--- src/rtl/display_timing_recovery.sv ---
// Recovers active-area coordinates and frame geometry from a DE/HSYNC/VSYNC pixel stream.
// A frame is the interval between two vsync falling edges; lock requires LOCK_FRAMES matching frames.
//
// state   | meaning
// SEEK    | waiting for the first vsync falling edge after reset
// MEASURE | comparing frames, counting consecutive consistent ones
// LOCKED  | geometry latched into meas_*, every line and frame checked against it
module display_timing_recovery #(
  parameter int LOCK_FRAMES = 2
) (
  input  logic        pix_clk,
  input  logic        rst_pix,
  input  logic        de,
  input  logic        n_hsync,
  input  logic        n_vsync,
  output logic        pix_valid,
  output logic [15:0] ax,
  output logic [15:0] ay,
  output logic        line_start,
  output logic        frame_start,
  output logic [15:0] meas_width,
  output logic [15:0] meas_height,
  output logic [15:0] meas_htotal,
  output logic        locked,
  output logic        timing_err
);

  localparam logic [1:0] SEEK    = 2'd0;
  localparam logic [1:0] MEASURE = 2'd1;
  localparam logic [1:0] LOCKED  = 2'd2;
  localparam logic [3:0] LOCK_N  = 4'(LOCK_FRAMES);

  logic [1:0]  state;
  logic        de_q, hs_q, vs_q;
  logic        frame_pend;
  logic        hs_seen;
  logic [15:0] hs_cnt;
  logic [15:0] line_cnt;
  logic [15:0] ref_width;
  logic        ref_valid;
  logic        lines_ok;
  logic [15:0] prev_width;
  logic [15:0] prev_height;
  logic        prev_valid;
  logic [3:0]  good_cnt;

  logic        vs_evt, hs_evt, de_rise, de_fall;
  logic        sync_err, width_bad, height_bad;
  logic        frame_clean, frame_good;
  logic [15:0] line_width;
  logic [3:0]  good_inc;

  assign vs_evt     = vs_q & ~n_vsync;
  assign hs_evt     = hs_q & ~n_hsync;
  assign de_rise    = de & ~de_q;
  assign de_fall    = ~de & de_q;
  assign line_width = (ax == 16'hFFFF) ? ax : ax + 16'd1;
  assign sync_err   = de & ~n_vsync;
  assign width_bad  = (state == LOCKED) && de_fall && (line_width != meas_width);
  assign height_bad = (state == LOCKED) && vs_evt && (line_cnt != meas_height);
  // A frame is internally clean when it had lines and all of them matched its first line.
  assign frame_clean = lines_ok && ref_valid && (line_cnt != 16'd0);
  assign frame_good  = frame_clean &&
                       (!prev_valid || ((ref_width == prev_width) && (line_cnt == prev_height)));
  assign good_inc    = (good_cnt == 4'hF) ? good_cnt : good_cnt + 4'd1;

  always_ff @(posedge pix_clk) begin
    if (rst_pix) begin
      state       <= SEEK;
      de_q        <= 1'b0;
      hs_q        <= 1'b0;
      vs_q        <= 1'b0;
      frame_pend  <= 1'b0;
      hs_seen     <= 1'b0;
      hs_cnt      <= '0;
      line_cnt    <= '0;
      ref_width   <= '0;
      ref_valid   <= 1'b0;
      lines_ok    <= 1'b0;
      prev_width  <= '0;
      prev_height <= '0;
      prev_valid  <= 1'b0;
      good_cnt    <= '0;
      pix_valid   <= 1'b0;
      ax          <= '0;
      ay          <= '0;
      line_start  <= 1'b0;
      frame_start <= 1'b0;
      meas_width  <= '0;
      meas_height <= '0;
      meas_htotal <= '0;
      locked      <= 1'b0;
      timing_err  <= 1'b0;
    end else begin
      de_q <= de;
      hs_q <= n_hsync;
      vs_q <= n_vsync;

      pix_valid   <= de;
      line_start  <= de_rise;
      frame_start <= de_rise & (frame_pend | vs_evt);

      if (de_rise) begin
        ax <= '0;
      end else if (de && de_q && (ax != 16'hFFFF)) begin
        ax <= ax + 16'd1;
      end

      // vsync coinciding with the first de of a line still makes that line row 0
      if (de_rise) begin
        frame_pend <= 1'b0;
        if (frame_pend || vs_evt) begin
          ay <= '0;
        end else if (ay != 16'hFFFF) begin
          ay <= ay + 16'd1;
        end
      end else if (vs_evt) begin
        frame_pend <= 1'b1;
      end

      if (hs_evt) begin
        hs_seen <= 1'b1;
        hs_cnt  <= 16'd1;
        if (hs_seen) begin
          meas_htotal <= hs_cnt;
        end
      end else if (hs_seen && (hs_cnt != 16'hFFFF)) begin
        hs_cnt <= hs_cnt + 16'd1;
      end

      if (vs_evt) begin
        ref_valid <= 1'b0;
        lines_ok  <= 1'b1;
        line_cnt  <= {15'd0, de_rise};
      end else begin
        if (de_rise && (line_cnt != 16'hFFFF)) begin
          line_cnt <= line_cnt + 16'd1;
        end
        if (de_fall) begin
          if (!ref_valid) begin
            ref_width <= line_width;
            ref_valid <= 1'b1;
          end else if (line_width != ref_width) begin
            lines_ok <= 1'b0;
          end
        end
      end

      if (sync_err || width_bad || height_bad) begin
        timing_err <= 1'b1;
      end

      case (state)
        SEEK: begin
          if (vs_evt) begin
            state      <= MEASURE;
            good_cnt   <= '0;
            prev_valid <= 1'b0;
          end
        end
        MEASURE: begin
          if (vs_evt) begin
            prev_width  <= ref_width;
            prev_height <= line_cnt;
            prev_valid  <= frame_clean;
            if (frame_good) begin
              good_cnt <= good_inc;
              if (good_inc >= LOCK_N) begin
                state       <= LOCKED;
                locked      <= 1'b1;
                meas_width  <= ref_width;
                meas_height <= line_cnt;
              end
            end else begin
              good_cnt <= '0;
            end
          end
        end
        LOCKED: begin
          if (sync_err || width_bad || height_bad) begin
            state      <= MEASURE;
            locked     <= 1'b0;
            good_cnt   <= '0;
            prev_valid <= 1'b0;
          end
        end
        default: begin
          state  <= SEEK;
          locked <= 1'b0;
        end
      endcase
    end
  end

endmodule

--- config.mk ---
export PLATFORM = asap7
export DESIGN_NAME = display_timing_recovery
export DESIGN_NICKNAME = d
export VERILOG_FILES = /design/src/rtl/display_timing_recovery.sv
export SDC_FILE = /design/constraint.sdc
export NUM_CORES = 1
export LEC_CHECK = 0
export BUFFER_PORTS_ARGS = -buffer_cell BUFx2_ASAP7_75t_R
export CORE_UTILIZATION = 60
export CORNER = TC
export DETAILED_ROUTE_END_ITERATION = 8
export PLACE_DENSITY = 0.84
export SETUP_SLACK_MARGIN = 10.0
export SYNTH_ARGS = -nofsm -noshare
export SYNTH_HDL_FRONTEND = slang
export SYNTH_SLANG_ARGS = --single-unit
--- constraint.sdc ---
# times in ps, capacitances in fF
create_clock -name pix_clk -period 520 [get_ports pix_clk]
set_clock_uncertainty 20 [all_clocks]
set_input_delay 52 -clock pix_clk [delete_from_list [all_inputs] [get_ports pix_clk]]
set_output_delay 52 -clock pix_clk [all_outputs]
set_load 0.5 [all_outputs]
==> results of run 1 <==
==> power groups by stage <==
| stage | Combinational [mW] | Clock [mW] | Sequential, mW |
|---|---|---|---|
| 2_1_floorplan | 0.0483 | 0 | 0.434 |
| 3_3_place_gp | 0.0537 | 0 | 0.436 |
| 3_5_place_dp | 0.0541 | 0 | 0.436 |
| 4_1_cts | 0.0553 | 0.354 | 0.422 |
| 5_1_grt | 0.0580 | 0.366 | 0.421 |
| 6_report | 0.0554 | 0.353 | 0.421 |
==> Yosys cell counts (all sizes together) (29+ instances only) <==
cell	number
OR2	31
AND3	50
XNOR2	33
XOR2	53
NAND2	134
BUF	73
OR3	54
AND2	31
INV	137
OA211	112
OR4	29
DFFHQN	178
==> tightest hold or removal path, stage by stage <==
cell	delay (ps)
BUFx2	15
BUFx2	21
BUFx2	20
AND2x2	19
==> layout make-up <==
type                            instances  area share (%)
Clock inverter                         12            1.43
Timing Repair Buffer                  140            7.21
Clock buffer                           20            2.68
Inverter                              137            3.94
Tap cell                              110            2.10
Sequential cell                       178            34.0
Multi-Input combinational cell        681            48.6
==> flip-flops by register name, summed over array words and instances (netlist names), 2 cells and up <==
signal / flops
meas_height: 16
meas_htotal: 16
prev_height: 16
state: 2
hs_cnt: 16
meas_width: 16
ay: 16
ax: 16
good_cnt: 4
line_cnt: 16
ref_width: 16
prev_width: 16
==> cell families (layout without fill, tap and decap cells) <==
group / Yosys count / in the layout / share of synthesized area, %
and+or+nand+nor: 387 / 387 / 25.9
buffers and inverters: 210 / 309 / 8.66
AOI/OAI and AO/OA: 207 / 207 / 17.8
DFF: 178 / 178 / 37.6
xor gates and xnor gates: 86 / 86 / 10.0
adders and majority gates: 1 / 1 / 0.0951
==> layer usage <==
metal  part of all wire [%]  wire length (um)  track usage, %  vias to the layer above
M3                       50              1320            21.7                      576
M6                        0                 0               0                        0
M2                       39              1020            25.3                     5234
M1                        -                 -               -                     3777
M5                      2.2                59            2.55                        0
M4                      8.7               229            2.45                       79
M7                        0                 0               0                        -
==> how the worst max path moves through the flow <==
stage	from	end	slack [ps]	cells past startpoint
floorplan	ax[6]$_SDFFE_PP0P_	good_cnt[0]$_SDFFE_PP0P_	33	11
finish	ax[7]$_SDFFE_PP0P_	good_cnt[1]$_SDFFE_PP0P_	20	11
global placement	ax[6]$_SDFFE_PP0P_	good_cnt[1]$_SDFFE_PP0P_	26	11
CTS	ax[6]$_SDFFE_PP0P_	good_cnt[1]$_SDFFE_PP0P_	13	11
global route	ax[7]$_SDFFE_PP0P_	good_cnt[1]$_SDFFE_PP0P_	10	11
detailed placement	ax[7]$_SDFFE_PP0P_	good_cnt[1]$_SDFFE_PP0P_	20	11
==> stage by stage <==
step	utilization, %	instances	cell area [sq um]
6_report	68.0	1278	153
5_1_grt	68.0	1278	153
4_1_cts	67.8	1275	152
3_5_place_dp	64.8	1235	145
3_3_place_gp	64.8	1235	145
2_1_floorplan	-	1069	138
==> repair_timing <==
| action | in CTS | in global routing |
|---|---|---|
| endpoints found under the hold margin | 17 | 0 |
| setup buffers | 0 | 3 |
| hold buffers | 8 | 0 |
| endpoints found under the setup margin | 0 | 3 |
| gates resized for setup | 0 | 2 |
==> key figures, run 1 <==
Clocking
  • Clock Tree Buf Depth: 2
  • CTS Buf Count: 17
  • CTS H-tree lvls: 4
  • Root Buffer: BUFx4
  • Clock sink count: 178
  • Clk Latency, worst-skew pair: 88 ps
  • CTS tree: done
  • Clk slew on worst S/H paths: 19 ps

Critical path
  • Cell-by-cell listing of the critical path: BUFx3 > OR5x1 > OR3x2 > AND3x1 > OR5x1 > OR5x1 > OR5x1 > AOI22x1 > BUFx3 > OAI21x1 > OA211x2
  • Setup slack on the worst flop-to-flop path: 20 ps
  • Crit path largest cell delay: 58 ps
  • Worst setup SP type: flip-flop
  • Slowest-stage cell, CP: OR5x1
  • Worst r2r src: ax[7]$_SDFFE_PP0P_
  • CP endpoint kind: flip-flop
  • Crit path top cell by count: OR5x1
  • Worst path required time: 579 ps
  • R2R Path End: good_cnt[1]$_SDFFE_PP0P_
  • Critical Path AT: 560 ps
  • Largest delay share family, worst path: simple AND/OR/NAND/NOR gates
  • CP Buf/Inv Count: 2
  • Critical path class: flip-flop to flip-flop
  • CP max FO: 7
  • R2r worst-path depth: 11

Yosys
  • Post-synth top flop: DFFHQNx1
  • Synthesized cell area: 138 sq um
  • Synth Register Bits: 178
  • Sequential area share after synthesis: 37.6%
  • Synth warn: 1
  • Mean Syn Cell Area: 0.129 sq um
  • Top cell type's share of synthesized area: 37.6%
  • Synth Net Count: 1074
  • Mapped Cells: 1069
  • Synth area leader: DFFHQNx1
  • Synth top area cells: DFFHQNx1 38%, OA211x2 9.5%, NAND2x1 8.5%
  • Async set-reset flop share out of synthesis: 0%
  • Distinct cells, synth: 39

Placed design
  • IO buf count: 89
  • Post-Place Setup Slack: 19.8 ps
  • GPL Wtd Cong: 0.587
  • Post-DP HPWL: 1920 um

Routing
  • DRC errors left: 0
  • Wire per inst: 2.06 um
  • Final wirelength: 2630 um
  • 1st-iter DRT viols: 182
  • First-pass DRT Iterations: 6
  • Mean number of vias per cell: 7.56
  • Via Count: 9666
  • ANT nets after route: 0

Pwr
  • P_int: 0.621 mW
  • Sw Share: 25.1%
  • Switching Power: 0.208 mW
  • Seq pwr share: 50.8%
  • Power Density: 5440 nW/um^2
  • Final Power: 0.830 mW
  • IR drop worst, VDD: 2.82 mV
  • Logic pwr share: 6.7%
  • Clock power share: 42.6%
  • Leakage: 160 nW

Flow run
  • # Max-Cap Violations: 0

Outcome
  • Outcome: complete, no violations

Timing
  • Worst Slack Setup Final: 19.9 ps
  • Slew HR: 25.7%
  • Slew @ Worst Pin: 238 ps
  • Final period util: 96.2%
  • RSZ-0062 raised after global routing: false
  • Setup violators final: 0
  • Final Hold Viols: 0
  • Minimum clock period: 500 ps
  • Max Freq: 2000 MHz
  • Worst hold slack: 6.86 ps
  • Slew Viols, Final: 0
  • Fin Setup TNS: 0 ps

Finish
  • Commonest non-fill, non-tap cell in the layout: DFFHQNx1
  • Commonest cells after routing, fill and taps aside: 178 x DFFHQNx1, 136 x INVx1, 134 x NAND2x1
  • Diode count: 0
  • Layout area overhead: 10.6%
  • Multi-input gate area: 74.2 sq um
  • Fillcell total: 1122
  • Register area: 51.9 sq um
  • Layout Nets: 1160
  • Fraction of layout cells with a size suffix above 1: 39.8%

Floorplanning
  • Core box area: 225 sq um
  • Rows: 55
  • Initial Util: 61.5%
  • Die width: 17.2 um
  • Die Area: 295 sq um
  • Die height: 17.2 um
  • I/O pin total: 90

Global routing
  • Grt total ovfl: 0
  • Largest net degree at the start of global routing: 39
  • Vias in the first global route: 8740
  • First-pass GRT wire length: 4210 um
  • Global-route usage over all layers: 10.7%

Worst hold path
  • Hold Crit Depth: 4
  • Hold Crit Class: primary input to flip-flop
  • Hold_sp: n_vsync
  • Hold Crit Endpoint: vs_q$_SDFF_PP0_
(Power assumes the default switching activity.)
==> run 2: changes to the inputs <==
- CORE_UTILIZATION: 60 -> 30
- PLACE_DENSITY: 0.84 -> not set
==> key figures, run 2 (synthesized netlist as in run 1, its figures left out) <==
Floorplanning
  • I/O pin total: 90 (unchanged)
  • Die Area: 550 sq um (was 295 sq um)
  • Die height: 23.4 um (was 17.2 um)
  • Initial Util: 30.3% (was 61.5%)
  • Die width: 23.4 um (was 17.2 um)
  • Rows: 79 (was 55)
  • Core box area: 456 sq um (was 225 sq um)

Pwr
  • Final Power: 0.947 mW (was 0.830 mW)
  • IR drop worst, VDD: 4.34 mV (was 2.82 mV)
  • Leakage: 163 nW (was 160 nW)
  • Power Density: 6110 nW/um^2 (was 5440 nW/um^2)

Placed design
  • GPL Wtd Cong: 0.556 (was 0.587)
  • Post-Place Setup Slack: 12.7 ps (was 19.8 ps)
  • Placed Area: 147 sq um (was 145 sq um)
  • Post-DP HPWL: 2150 um (was 1920 um)
  • IO buf count: 89 (unchanged)

Clocking
  • Clk slew on worst S/H paths: 15 ps (was 19 ps)
  • CTS H-tree lvls: 4 (unchanged)
  • CTS Buf Count: 17 (unchanged)
  • Clock sink count: 178 (unchanged)
  • Clk Latency, worst-skew pair: 82 ps (was 88 ps)
  • Clock Tree Buf Depth: 2 (unchanged)
  • Root Buffer: BUFx8 (was BUFx4)
  • CTS tree: done (unchanged)

Finish
  • Layout Nets: 1153 (was 1160)
  • Commonest cells after routing, fill and taps aside: 178 x DFFHQNx1, 136 x INVx1, 134 x NAND2x1 (unchanged)
  • Multi-input gate area: 74.4 sq um (was 74.2 sq um)
  • Diode count: 0 (unchanged)
  • Register area: 51.9 sq um (unchanged)
  • Post-Route Utilization: 34.0% (was 68.0%)
  • Fraction of layout cells with a size suffix above 1: 39.7% (was 39.8%)
  • Final Instance Area: 155 sq um (was 153 sq um)
  • Fillcell total: 2133 (was 1122)
  • Layout area overhead: 12.2% (was 10.6%)
  • Commonest non-fill, non-tap cell in the layout: DFFHQNx1 (unchanged)

Routing
  • ANT nets after route: 0 (unchanged)
  • First-pass DRT Iterations: 4 (was 6)
  • Via Count: 9406 (was 9666)
  • DRC errors left: 0 (unchanged)
  • Mean number of vias per cell: 7.13 (was 7.56)
  • 1st-iter DRT viols: 268 (was 182)
  • Wire per inst: 2.20 um (was 2.06 um)
  • Final wirelength: 2900 um (was 2630 um)

Timing
  • Final Hold Viols: 0 (unchanged)
  • Setup violators final: 0 (unchanged)
  • Fin Setup TNS: 0 ps (unchanged)
  • Worst Slack Setup Final: 18.3 ps (was 19.9 ps)
  • Slew HR: 25.1% (was 25.7%)
  • Final period util: 96.5% (was 96.2%)
  • Slew Viols, Final: 0 (unchanged)
  • Minimum clock period: 502 ps (was 500 ps)
  • Max Freq: 1990 MHz (was 2000 MHz)
  • RSZ-0062 raised after global routing: true (was false)
  • Slew @ Worst Pin: 240 ps (was 238 ps)

Global routing
  • Global-route usage over all layers: 6.38% (was 10.7%)
  • Vias in the first global route: 8588 (was 8740)
  • First-pass GRT wire length: 4550 um (was 4210 um)
  • Grt total ovfl: 0 (unchanged)
  • Largest net degree at the start of global routing: 55 (was 39)

Critical path
  • Critical Path AT: 553 ps (was 560 ps)
  • Worst path required time: 571 ps (was 579 ps)
  • Worst setup SP type: flip-flop (unchanged)
  • CP endpoint kind: flip-flop (unchanged)
  • Critical path class: flip-flop to flip-flop (unchanged)
  • CP max FO: 13 (was 7)

Flow run
  • # Max-Cap Violations: 0 (unchanged)

Worst hold path
  • Hold Crit Class: primary input to flip-flop (unchanged)

Outcome
  • Outcome: complete, no violations (unchanged)
run 2: changes by cell type in the layout (fill, tap and decap cells not counted), moves of 2 or more:
| cell | before | now |
|---|---|---|
| BUFx16f | 0 | 16 |
| INVx3 | 2 | 4 |
| BUFx2 | 98 | 95 |
| BUFx3 | 40 | 35 |
| BUFx10 | 17 | 2 |
| CKINVDCx6p67 | 2 | 0 |
| CKINVDCx5p33 | 2 | 0 |
run 2: cell type report:
class                      instances  area share, %
tap                              158           2.97
clock buffer                      21           4.25
multi-input combinational        681           48.0
timing repair buffer             133           6.71
inverter                         137           3.88
sequential                       178           33.5
clock inverter                    11          0.687
run 2: stage by stage:
stage,cells,hold slack [ps]
finish,1319,4.31
global route,1319,2.02
CTS,1319,1.38
detailed placement,1281,39.8
global placement,1281,39.5
floorplan,1069,30.1
run 2: worst max-delay path: stages, from the launching register on:
cell      delay (ps)
DFFHQNx1          56
OR4x2             70
OR5x1             63
OR3x1             31
OA211x2           37
OR5x1             46
OR5x1             59
AOI22x1           27
BUFx3             30
OAI21x1           10
OA211x2           37
run 2: power by group:
group	total [mW]	switching (mW)	internal (mW)
Combinational	0.0553	0.0268	0.0283
Clock	0.468	0.184	0.283
Sequential	0.424	0.00813	0.416
Total	0.947	0.219	0.728
run 2: path summary, 6_finish.rpt:
check	startpoint	to	slack, ps	cells after the start
setup / recovery	ax[7]$_SDFFE_PP0P_	good_cnt[1]$_SDFFE_PP0P_	18	10
hold / removal	de	de_q$_SDFF_PP0_	4	3
setup reg to reg	ax[7]$_SDFFE_PP0P_	good_cnt[1]$_SDFFE_PP0P_	18	10
hold reg to reg	hs_cnt[15]$_SDFFE_PP0P_	hs_cnt[15]$_SDFFE_PP0P_	40	1
run 2: per-layer routing:
metal	global-route usage [%]	wire length, um
M7	0	0
M6	0	0
M5	1.08	45
M4	2.41	222
M3	11.5	1290
M2	16.3	1340
run 2: timing repair:
| item | in CTS | in global routing |
|---|---|---|
| gates resized for setup | 3 | 3 |
| cloned | 0 | 0 |
| hold endpoints to repair | 12 | 0 |
| setup buffers | 0 | 0 |
| setup endpoints to repair | 3 | 3 |
| pin swaps | 0 | 1 |
| hold buffers | 6 | 0 |
==> run 3: changes to the inputs <==
- BUFFER_PORTS_ARGS: -buffer_cell BUFx2_ASAP7_75t_R -> not set
- CAP_MARGIN: not set -> 15
- DONT_BUFFER_PORTS: not set -> 1
==> key figures, run 3 (synthesized netlist as in run 1, its figures left out) <==
Placed design
  • IO buf count: 0 (was 89)
  • Inst Count DP: 1194 (was 1281)
  • Post-Place Setup Slack: 5.78 ps (was 12.7 ps)
  • Post-DP HPWL: 2120 um (was 2150 um)
  • GPL Wtd Cong: 0.565 (was 0.556)
  • Placed Area: 140 sq um (was 147 sq um)

Worst hold path
  • Hold Crit Depth: 3 (unchanged)
  • Hold Crit Class: primary input to flip-flop (unchanged)
  • Hold_sp: n_hsync (was de)
  • Hold Crit Endpoint: meas_htotal[4]$_SDFFE_PP0P_ (was de_q$_SDFF_PP0_)

Floorplanning
  • Die height: 23.4 um (unchanged)
  • Core box area: 456 sq um (unchanged)
  • Die Area: 550 sq um (unchanged)
  • Rows: 79 (unchanged)
  • Die width: 23.4 um (unchanged)
  • Initial Util: 30.3% (unchanged)
  • I/O pin total: 90 (unchanged)

Global routing
  • Vias in the first global route: 8158 (was 8588)
  • Global routing usage on M4: 3.08% (was 2.41%)
  • Grt total ovfl: 0 (unchanged)
  • Largest net degree at the start of global routing: 58 (was 55)
  • M3 Usage GRT: 11.2% (was 11.5%)
  • M2 Use GR: 15.7% (was 16.3%)
  • First-pass GRT wire length: 4420 um (was 4550 um)
  • Global-route usage over all layers: 6.26% (was 6.38%)
  • GRT Max-Usage Layer: M2 (unchanged)

Routing
  • First-pass DRT Iterations: 4 (unchanged)
  • M3 Wirelength: 1290 um (about the same)
  • 1st-iter DRT viols: 304 (was 268)
  • DRC errors left: 0 (unchanged)
  • Mean number of vias per cell: 7.33 (was 7.13)
  • M4 WL: 285 um (was 222 um)
  • M2 WL: 1270 um (was 1340 um)
  • ANT nets after route: 0 (unchanged)
  • Wire per inst: 2.30 um (was 2.20 um)
  • Final wirelength: 2890 um (was 2900 um)
  • Via Count: 9189 (was 9406)

Finish
  • Multi-input gate area: 74.3 sq um (was 74.4 sq um)
  • Layout Cells excl Fill: 1253 (was 1319)
  • Diode count: 0 (unchanged)
  • Commonest cells after routing, fill and taps aside: 178 x DFFHQNx1, 136 x INVx1, 134 x NAND2x1 (unchanged)
  • Final Instance Area: 153 sq um (was 155 sq um)
  • Fraction of layout cells with a size suffix above 1: 35.7% (was 39.7%)
  • Register area: 51.9 sq um (unchanged)
  • Layout area overhead: 10.5% (was 12.2%)
  • Commonest non-fill, non-tap cell in the layout: DFFHQNx1 (unchanged)
  • Layout Nets: 1087 (was 1153)
  • Fillcell total: 2039 (was 2133)
  • Post-Route Utilization: 33.5% (was 34.0%)

Critical path
  • Worst setup SP type: flip-flop (unchanged)
  • CP endpoint kind: flip-flop (unchanged)
  • R2R Path End: good_cnt[0]$_SDFFE_PP0P_ (was good_cnt[1]$_SDFFE_PP0P_)
  • Worst r2r src: ax[7]$_SDFFE_PP0P_ (unchanged)
  • Setup slack on the worst flop-to-flop path: 23 ps (was 18 ps)
  • CP max FO: 5 (was 13)
  • Worst path required time: 564 ps (was 571 ps)
  • Critical path class: flip-flop to flip-flop (unchanged)
  • R2r worst-path depth: 11 (was 10)
  • Critical Path AT: 541 ps (was 553 ps)

Clocking
  • Clk Latency, worst-skew pair: 84 ps (was 82 ps)
  • Clock sink count: 178 (unchanged)
  • Clock Tree Buf Depth: 2 (unchanged)
  • Root Buffer: BUFx8 (unchanged)
  • Clk slew on worst S/H paths: 15 ps (about the same)
  • CTS Buf Count: 17 (unchanged)
  • CTS tree: done (unchanged)
  • CTS H-tree lvls: 4 (unchanged)

Timing
  • Fin Setup TNS: 0 ps (unchanged)
  • Worst hold slack: 5.45 ps (was 4.31 ps)
  • Max Freq: 2010 MHz (was 1990 MHz)
  • Final Hold Viols: 0 (unchanged)
  • RSZ-0062 raised after global routing: false (was true)
  • Slew @ Worst Pin: 238 ps (was 240 ps)
  • Slew Viols, Final: 0 (unchanged)
  • Minimum clock period: 497 ps (was 502 ps)
  • Slew HR: 25.6% (was 25.1%)
  • Worst Slack Setup Final: 23.1 ps (was 18.3 ps)
  • Final period util: 95.6% (was 96.5%)
  • Setup violators final: 0 (unchanged)

Pwr
  • IR drop worst, VDD: 5.98 mV (was 4.34 mV)
  • Leakage: 158 nW (was 163 nW)
  • Power Density: 6700 nW/um^2 (was 6110 nW/um^2)
  • Final Power: 1.02 mW (was 0.947 mW)

Flow run
  • # Max-Cap Violations: 0 (unchanged)

Outcome
  • Outcome: complete, no violations (unchanged)
-- run 3: changes by cell type in the layout (fill, tap and decap cells not counted), moves of 3 or more --
cell,change
BUFx2,-82
BUFx24,+4
BUFx3,+14
CKINVDCx6p67,+3
INVx3,-4
-- run 3: how the worst max path moves through the flow --
| stage | start | end | slack [ps] | cells after the start |
|---|---|---|---|---|
| 2_1_floorplan | ax[6]$_SDFFE_PP0P_ | good_cnt[0]$_SDFFE_PP0P_ | 33 | 11 |
| 3_3_place_gp | ax[7]$_SDFFE_PP0P_ | good_cnt[1]$_SDFFE_PP0P_ | 12 | 11 |
| 3_5_place_dp | ax[7]$_SDFFE_PP0P_ | good_cnt[3]$_SDFFE_PP0P_ | 6 | 11 |
| 4_1_cts | ax[7]$_SDFFE_PP0P_ | good_cnt[3]$_SDFFE_PP0P_ | 16 | 11 |
| 5_1_grt | ax[7]$_SDFFE_PP0P_ | lines_ok$_SDFFE_PP0P_ | 9 | 11 |
| 6_report | ax[7]$_SDFFE_PP0P_ | good_cnt[0]$_SDFFE_PP0P_ | 23 | 11 |
-- run 3: critical path, stage by stage (launching register included) --
cell,delay [ps]
DFFHQNx1,58
BUFx3,29
OR5x1,54
OR3x2,45
AND3x1,21
OR5x1,44
OR5x1,52
OR5x1,54
AOI22x1,25
BUFx3,26
OA21x2,21
AND3x2,27
-- run 3: routing by layer --
metal | part of all wire [%] | vias to the layer above
M1 | - | 3633
M2 | 44 | 5073
M3 | 45 | 425
M4 | 9.9 | 58
M5 | 1.5 | 0
M6 | 0 | 0
M7 | 0 | -
-- run 3: cell type report --
type	count	share of cell area, %
clock inverter	8	1.18
tap	158	3.02
timing repair buffer	66	3.81
clock buffer	24	5.33
multi-input combinational	682	48.7
inverter	137	3.94
sequential	178	34.0
-- run 3: power by group --
group | total (mW) | switching [mW] | internal, mW
Clock | 0.544 | 0.192 | 0.352
Combinational | 0.0554 | 0.0269 | 0.0284
Sequential | 0.423 | 0.00763 | 0.416
-- run 3: repair_timing --
item / in CTS / in global routing
endpoints found under the setup margin: 3 / 4
cloned: 0 / 1
pin swaps: 1 / 4
gates resized for setup: 2 / 0
endpoints found under the hold margin: 33 / 0
hold buffers: 13 / 0
setup buffers: 2 / 11
